### src/rtl/branch_predictor.sv
// branch_predictor: IF-stage next-PC predictor for the 16-bit TSC core.
// Direct-mapped BTB with 2-bit saturating counters, an ID-stage copy of the
// prediction that travels with the IR, and the ID-stage miss check and
// training path.
// Optional build macro BP_STATS_EN adds num_ctrl / num_miss statistics outputs.
module branch_predictor #(
    parameter int WORD_SIZE  = 16,
    parameter int INDEX_BITS = 4
) (
    input  logic                 clk,
    input  logic                 reset,
    input  logic [WORD_SIZE-1:0] pc_if,
    output logic [WORD_SIZE-1:0] next_pc_pred,
    output logic                 taken_pred_if,
    input  logic                 ir_write,
    input  logic                 flush_if,
    input  logic                 resolve_valid,
    input  logic                 resolve_is_ctrl,
    input  logic                 resolve_taken,
    input  logic [WORD_SIZE-1:0] resolve_target,
    output logic                 branch_miss,
    output logic [WORD_SIZE-1:0] correct_pc
`ifdef BP_STATS_EN
    ,
    output logic [15:0]          num_ctrl,
    output logic [15:0]          num_miss
`endif
);

    localparam int ENTRIES = 1 << INDEX_BITS;
    localparam int TAG_W   = WORD_SIZE - INDEX_BITS;

    // BTB storage
    logic                 valid_q  [ENTRIES];
    logic [TAG_W-1:0]     tag_q    [ENTRIES];
    logic [WORD_SIZE-1:0] target_q [ENTRIES];
    logic [1:0]           ctr_q    [ENTRIES];

    // ID-stage copy of the IF prediction
    logic                 id_valid_q,       id_valid_d;
    logic [WORD_SIZE-1:0] pc_id_q,          pc_id_d;
    logic                 pred_taken_id_q,  pred_taken_id_d;
    logic [WORD_SIZE-1:0] pred_target_id_q, pred_target_id_d;

    // IF lookup signals
    logic [INDEX_BITS-1:0] if_idx;
    logic [TAG_W-1:0]      if_tag;
    logic                  if_hit;

    // ID resolution / training signals
    logic                  actual_taken;
    logic                  check_en;
    logic                  train_en;
    logic [INDEX_BITS-1:0] id_idx;
    logic [TAG_W-1:0]      id_tag;
    logic                  id_hit;

    // Single-entry BTB write produced by training
    logic                  upd_en;
    logic                  upd_valid_d;
    logic [TAG_W-1:0]      upd_tag_d;
    logic [WORD_SIZE-1:0]  upd_target_d;
    logic [1:0]            upd_ctr_d;

    // Lookup the fetch PC; the pre-update entry is seen even if it is trained this cycle
    always_comb begin
        if_idx        = pc_if[INDEX_BITS-1:0];
        if_tag        = pc_if[WORD_SIZE-1:INDEX_BITS];
        if_hit        = valid_q[if_idx] && (tag_q[if_idx] == if_tag);
        taken_pred_if = if_hit && ctr_q[if_idx][1];
        next_pc_pred  = taken_pred_if ? target_q[if_idx] : pc_if + WORD_SIZE'(1);
    end

    // ID-stage next state: flush wins over ir_write, otherwise hold on stall
    always_comb begin
        id_valid_d       = id_valid_q;
        pc_id_d          = pc_id_q;
        pred_taken_id_d  = pred_taken_id_q;
        pred_target_id_d = pred_target_id_q;
        if (flush_if) begin
            id_valid_d = 1'b0;
        end else if (ir_write) begin
            id_valid_d       = 1'b1;
            pc_id_d          = pc_if;
            pred_taken_id_d  = taken_pred_if;
            pred_target_id_d = next_pc_pred;
        end
    end

    // ID-stage registers
    always_ff @(posedge clk or posedge reset) begin
        if (reset) begin
            id_valid_q       <= 1'b0;
            pc_id_q          <= '0;
            pred_taken_id_q  <= 1'b0;
            pred_target_id_q <= '0;
        end else begin
            id_valid_q       <= id_valid_d;
            pc_id_q          <= pc_id_d;
            pred_taken_id_q  <= pred_taken_id_d;
            pred_target_id_q <= pred_target_id_d;
        end
    end

    // Compare the carried prediction with the resolved outcome
    always_comb begin
        actual_taken = resolve_is_ctrl && resolve_taken;
        check_en     = id_valid_q && resolve_valid;
        branch_miss  = 1'b0;
        if (check_en) begin
            if (pred_taken_id_q != actual_taken) begin
                branch_miss = 1'b1;
            end else if (actual_taken && (pred_target_id_q != resolve_target)) begin
                branch_miss = 1'b1;
            end
        end
        correct_pc = actual_taken ? resolve_target : pc_id_q + WORD_SIZE'(1);
    end

    // Training decision; ir_write gating makes a stalled instruction train once
    always_comb begin
        train_en     = check_en && ir_write;
        id_idx       = pc_id_q[INDEX_BITS-1:0];
        id_tag       = pc_id_q[WORD_SIZE-1:INDEX_BITS];
        id_hit       = valid_q[id_idx] && (tag_q[id_idx] == id_tag);
        upd_en       = 1'b0;
        upd_valid_d  = valid_q[id_idx];
        upd_tag_d    = tag_q[id_idx];
        upd_target_d = target_q[id_idx];
        upd_ctr_d    = ctr_q[id_idx];
        if (train_en) begin
            if (resolve_is_ctrl) begin
                if (id_hit) begin
                    upd_en = 1'b1;
                    if (resolve_taken) begin
                        upd_ctr_d    = (ctr_q[id_idx] == 2'b11) ? 2'b11 : ctr_q[id_idx] + 2'd1;
                        upd_target_d = resolve_target;
                    end else begin
                        upd_ctr_d    = (ctr_q[id_idx] == 2'b00) ? 2'b00 : ctr_q[id_idx] - 2'd1;
                    end
                end else if (resolve_taken) begin
                    upd_en       = 1'b1;
                    upd_valid_d  = 1'b1;
                    upd_tag_d    = id_tag;
                    upd_target_d = resolve_target;
                    upd_ctr_d    = 2'b10;
                end
            end else if (id_hit) begin
                // Non-control instruction aliasing onto a BTB entry: drop it
                upd_en      = 1'b1;
                upd_valid_d = 1'b0;
            end
        end
    end

    // BTB storage update
    always_ff @(posedge clk or posedge reset) begin
        if (reset) begin
            for (int i = 0; i < ENTRIES; i++) begin
                valid_q[i]  <= 1'b0;
                tag_q[i]    <= '0;
                target_q[i] <= '0;
                ctr_q[i]    <= 2'b01;
            end
        end else if (upd_en) begin
            valid_q[id_idx]  <= upd_valid_d;
            tag_q[id_idx]    <= upd_tag_d;
            target_q[id_idx] <= upd_target_d;
            ctr_q[id_idx]    <= upd_ctr_d;
        end
    end

`ifdef BP_STATS_EN
    logic [15:0] num_ctrl_q;
    logic [15:0] num_miss_q;

    // Saturating counts of trained control instructions and trained misses
    always_ff @(posedge clk or posedge reset) begin
        if (reset) begin
            num_ctrl_q <= '0;
            num_miss_q <= '0;
        end else begin
            if (train_en && resolve_is_ctrl && (num_ctrl_q != 16'hFFFF)) begin
                num_ctrl_q <= num_ctrl_q + 16'd1;
            end
            if (train_en && branch_miss && (num_miss_q != 16'hFFFF)) begin
                num_miss_q <= num_miss_q + 16'd1;
            end
        end
    end

    assign num_ctrl = num_ctrl_q;
    assign num_miss = num_miss_q;
`endif

endmodule

### config.mk
export PLATFORM = ihp-sg13g2
export DESIGN_NAME = branch_predictor
export DESIGN_NICKNAME = d
export VERILOG_FILES = /design/src/rtl/branch_predictor.sv
export SDC_FILE = /design/constraint.sdc
export NUM_CORES = 1
export LEC_CHECK = 0
export BUFFER_PORTS_ARGS = -buffer_cell sg13g2_buf_2
export CORE_MARGIN = 20
export CORE_UTILIZATION = 51
export DETAILED_ROUTE_END_ITERATION = 6
export PLACE_DENSITY = 0.66
export SLEW_MARGIN = 20
export SYNTH_ARGS = -nofsm -noshare
export SYNTH_HDL_FRONTEND = slang
export SYNTH_SLANG_ARGS = --single-unit
### constraint.sdc
create_clock -name clk -period 12.47 [get_ports clk]
set_input_delay 1.8705 -clock clk [delete_from_list [all_inputs] [get_ports clk]]
set_output_delay 1.8705 -clock clk [all_outputs]
set_load 0.05 [all_outputs]
; Word-level counts from Yosys, hierarchy flattened
; Cells that the tools add are included.
[op_classes]
add_sub_neg = 4
multipliers = 0
n_div = 0
order_cmp = 3
n_eq_ne = 5
shifts = 0
muxes = 67
n_bitwise = 3
reduce_logical = 11
[ops]
columns = operator, count
row1 = $bwmux W256, 1
row2 = $bwmux W192, 1
row3 = $mux W16, 10
row4 = $bmux W16 S4, 2
row5 = $mux W12, 9
row6 = $bmux W12 S4, 2
row7 = $demux W16 S4, 1
row8 = $demux W12 S4, 1
row9 = $add A16 B1 Y16 const B, 2
row10 = $bwmux W32, 1
row11 = $eq A12 B12 Y1, 2
row12 = $mux W2, 12
row13 = $mux W1, 20
row14 = $bmux W2 S4, 2
row15 = $bwmux W16, 1
row16 = $ne A16 B16 Y1, 1
row17 = $ge A5 B5 Y1 const B, 2
row18 = $not A4 Y5, 2
row19 = $bmux W1 S4, 2
row20 = $demux W2 S4, 1
row21 = $logic_and A1 B1 Y1, 8
row22 = $lt A5 B1 Y1 const B, 1
row23 = $demux W1 S4, 1
row24 = $add A2 B1 Y2 const B, 1
row25 = other kinds (7), 7
[totals]
register_bits = 530
latchBits = 0
ramBits = 0
rom_bits = 0
input_bits = 39
out_inout_bits = 34
word_cells = 161
n_memories = 0

; Logic depth before layout (Yosys ltp)
[logic_depth]
ltp_word = 11
depth_mapped = 15

; Least setup slack after synthesis
; No wires, ideal clock.
[synth_path]
path_type = input-to-output
from = input port pc_if[0]
to = output port next_pc_pred[10]
t_arrival_ns = 3.705
slack_ns = 6.895
path_stages = 12
n_path_buf = 6
path_cell_list = buf_8 -> buf_2 -> buf_2 -> mux4_1 -> mux4_1 -> xnor2_1 -> nand3_1 -> buf_2 -> or3_1 -> buf_2 -> buf_2 -> mux2_1
[synth_via]
elab_chain_cells = 8
[synth_rtl]
columns = item, line_no
row1 = start: declaration, 12  ; input logic [WORD_SIZE-1:0] pc_if,
row2 = $not A4 Y5 (not written as such), "69, 70, 71"
row3 = $bmux W12 S4, 69  ; if_hit = valid_q[if_idx] && (tag_q[if_idx] == if_tag);
row4 = $mux W12 (not written as such) (2 in series), 69
row5 = $eq A12 B12 Y1, 69
row6 = $logic_and A1 B1 Y1, 69
row7 = $logic_and A1 B1 Y1, 70  ; taken_pred_if = if_hit && ctr_q[if_idx][1];
row8 = $mux W16 *, 71  ; next_pc_pred = taken_pred_if ? target_q[if_idx] : pc_if + WORD_SIZE'(1);
row9 = end: declaration, 13  ; output logic [WORD_SIZE-1:0] next_pc_pred,
; Mark *: on every way between the ends. The rest lies on a longest branch, timed or not. The select of a mux whose other input is x is not followed.

; Worst setup path in the final report
[layout_path]
from = input port pc_if[0]
to = output port next_pc_pred[5]
; The elaborated chain is that of the path after synthesis.

==> results.toml <==
[clock_network]
cts_tree = "built"
cts_setup_buffers = 0
cts.sinks = 530
cts_buffers = 84
cts_resized = 0
hold_buffers = 0
clock_latency_ns = 0.34
htreeDepth = 4
clk_pin_slew_ns = 0.03
clockBufferDepth = 3
cts-root-buf = "buf_16"

[global_route]
grt_pass1_vias = 20400
grt_antenna_before_repair = 0
overflow = 0
grt.total_usage = 0.110
grt_pass1_wl_um = 172000
grt_max_degree = 17

[sta]
slew_viol_final = 0
finalSetupViolCount = 0
rsz0062_at_grt = "false"
fanout_violations = 1
setup-tns-final_ns = 0
max_freq_ghz = 0.151
period_share = 0.530
finalClockSkew_ns = 0.0117
hold_viol_final = 0
slew_headroom = 0.635
final_period_minus_worst_setup_slack_ns = 6.60
worstMarginPinSlew_ns = 0.914

[job]
max_cap_violations = 0

[worst_hold_path]
hold_path_class = "flop to flop"

[yosys]
synth_area_leaders = "dfrbpq_1 47%, mux2_1 19%, mux4_1 19%, buf_16 2.8%, buf_1 1.9%"
yosysMostFrequentCell = "mux2_1"
synth-seq-cells = 530
synth_cell_types = 36
synth_nets = 2120
synth.top_cell.area_share = 0.466
yosysSeqAreaShare = 0.466
synth.avg_cell_area_um2 = 26.8
ys_top_cells_by_count = "596 x mux2_1, 530 x dfrbpq_1, 275 x mux4_1, 147 x buf_1, 55 x nand2_1"
synthCells = 2081
synth_area_um2 = 55700
ys.flop_type = "dfrbpq_1"
yosysWarnings = 1
synth_largest_area_cell = "dfrbpq_1"

[floorplanning]
pin_count = 73
die_h_um = 371
die_w_um = 371
coreArea_um2 = 107000
fp-row-count = 86
nWellTaps = 0
start_util = 0.519
dieArea_um2 = 137000

[placed_design]
hpwlAfterDp_um = 87800
io_buffers = 72
place_congestion = 0.512

[route]
antenna_left = 0
wire_per_inst_um = 50.0
drcViolationCount = 0
dr.first_iter.drc_count = 1187
first_pass_iters = 5
routed_via_density = 8.06
totalWireLength_um = 117000
via_count = 18900

[finish]
drive_gt1_frac = 0.0820
regArea_um2 = 26000
fillerInstances = 5153
multi_input_area_um2 = 25600
diodes = 0
layout.nets = 2369
layout-area-overhead-vs-synth_pct = 6.45

[critical_path]
end_kind = "primary output"
critPathBufInv = 6
cp.required_ns = 10.60
worstPathMaxFanout = 8
arrival_ns = 4.73
crit_top_cell = "buf_1"
slowest_delay_ns = 0.38
crit_family = "buffers and inverters"
slowest_stage = "buf_1"
cp-start-kind = "input port"
crit_chain = "buf_2, buf_1, buf_1, buf_1, mux4_1, mux4_1, xnor2_1, nand2_1, or4_1, or3_1, buf_1, mux2_1, buf_2"
critPathKind = "input port to primary output"

[pwr]
switching_share = 0.166
fin_total_pwr_mw = 4.43
power.internal_mw = 3.69
power_density_nw_per_um2 = 74.6
seqPwrFrac = 0.528
power_frac_comb = 0.091
p_sw_uw = 734
vdd_drop_max_v = 0.000932
clkPwrFrac = 0.381
leakage_nw = 3440

[run_status]
run_status = "finished, violations left"
violations = "max-fanout violations"
[logic make-up after synthesis]
group	Yosys count	share of synthesized area
AOI/OAI and AO/OA	92	0.0163
xor gates and xnor gates	65	0.0169
buffers and inverters	284	0.0754
DFF	530	0.466
muxes	871	0.382
and+or+nand+nor	239	0.0435
[through the flow]
stage               worst slack [ns]  instance area, um^2  instances  utilization  hold WS, ns
finish                          5.87                59300       2342        0.553        0.311
global route                    5.72                59300       2342        0.553        0.312
CTS                             5.89                59300       2342        0.553        0.299
detailed placement              5.89                54900       2244        0.511        0.285
global placement                5.97                54900       2244        0.511        0.287
floorplan                       1.49                55700       2081            -        0.263
[worst register-to-register path, stage by stage (launching register included)]
cell and delay (ns):
dfrbpq_1 0.24, buf_1 0.34, buf_1 0.29, buf_1 0.22
buf_1 0.37, buf_1 0.29, buf_1 0.33, buf_1 0.29
mux4_1 0.17, mux4_1 0.24, and2_1 0.12, and4_1 0.25
a22oi_1 0.17, buf_1 0.22, buf_1 0.24, nor4_2 0.59
buf_1 0.48, buf_1 0.35, mux2_1 0.22
[final timing paths]
check | startpoint | end | slack [ns] | cells after the start
min in group asynchronous | reset | ctr_q[13] | 1.89 | 2
worst min-delay path | pred_taken_id_q | pred_taken_id_q | 0.31 | 2
worst max register to register | pc_id_q[1] | tag_q[73] | 6.94 | 18
max in group asynchronous | reset | target_q[149] | 8.72 | 10
worst max-delay path | pc_if[0] | next_pc_pred[5] | 5.87 | 13
worst min register to register | pred_taken_id_q | pred_taken_id_q | 0.31 | 2
[sequential cells by signal (all words and copies together), names as in the netlist]
register,flops
target_q,256
pred_target_id_q,16
id_valid_q,1
pred_taken_id_q,1
tag_q,192
valid_q,16
pc_id_q,16
ctr_q,32
[power groups by stage]
stage,clock [mW],sequential (mW),combinational (mW)
4_1_cts,1.69,2.34,0.402
3_3_place_gp,0,2.35,0.398
2_1_floorplan,0,2.41,0.343
6_report,1.69,2.34,0.403
5_1_grt,1.75,2.34,0.420
3_5_place_dp,0,2.35,0.401
[layout make-up]
cell class                      count  share of cell area
Timing Repair Buffer              434              0.0553
Sequential cell                   530               0.438
Multi-Input combinational cell   1267               0.431
Inverter                           13             0.00119
Clock buffer                       98              0.0749
[layout by cell type, fill, tap and decap left out, drive strengths merged, types with 2 or more instances in the layout]
master,count
xor2,18
and3,4
mux4,275
a21oi,23
nand3b,2
mux2,596
and4,5
buf,532
nor2,32
o21ai,36
and2,19
nand4,14
or2,8
xnor2,47
dfrbpq,530
or3,2
or4,18
a22oi,26
nor3,7
inv,13
nand2,55
nor2b,6
nor4,18
nand3,39
nand2b,10
a21o,6
[routing by layer]
layer / wire length, um / vias to the layer above / track usage
Metal3: 57100 / 416 / 0.193
Metal2: 57000 / 9366 / 0.252
Metal4: 2860 / 5 / 0.00147
Metal1: - / 9094 / -
Metal5: 60 / - / 0
Power figures use the tool's default switching activity.
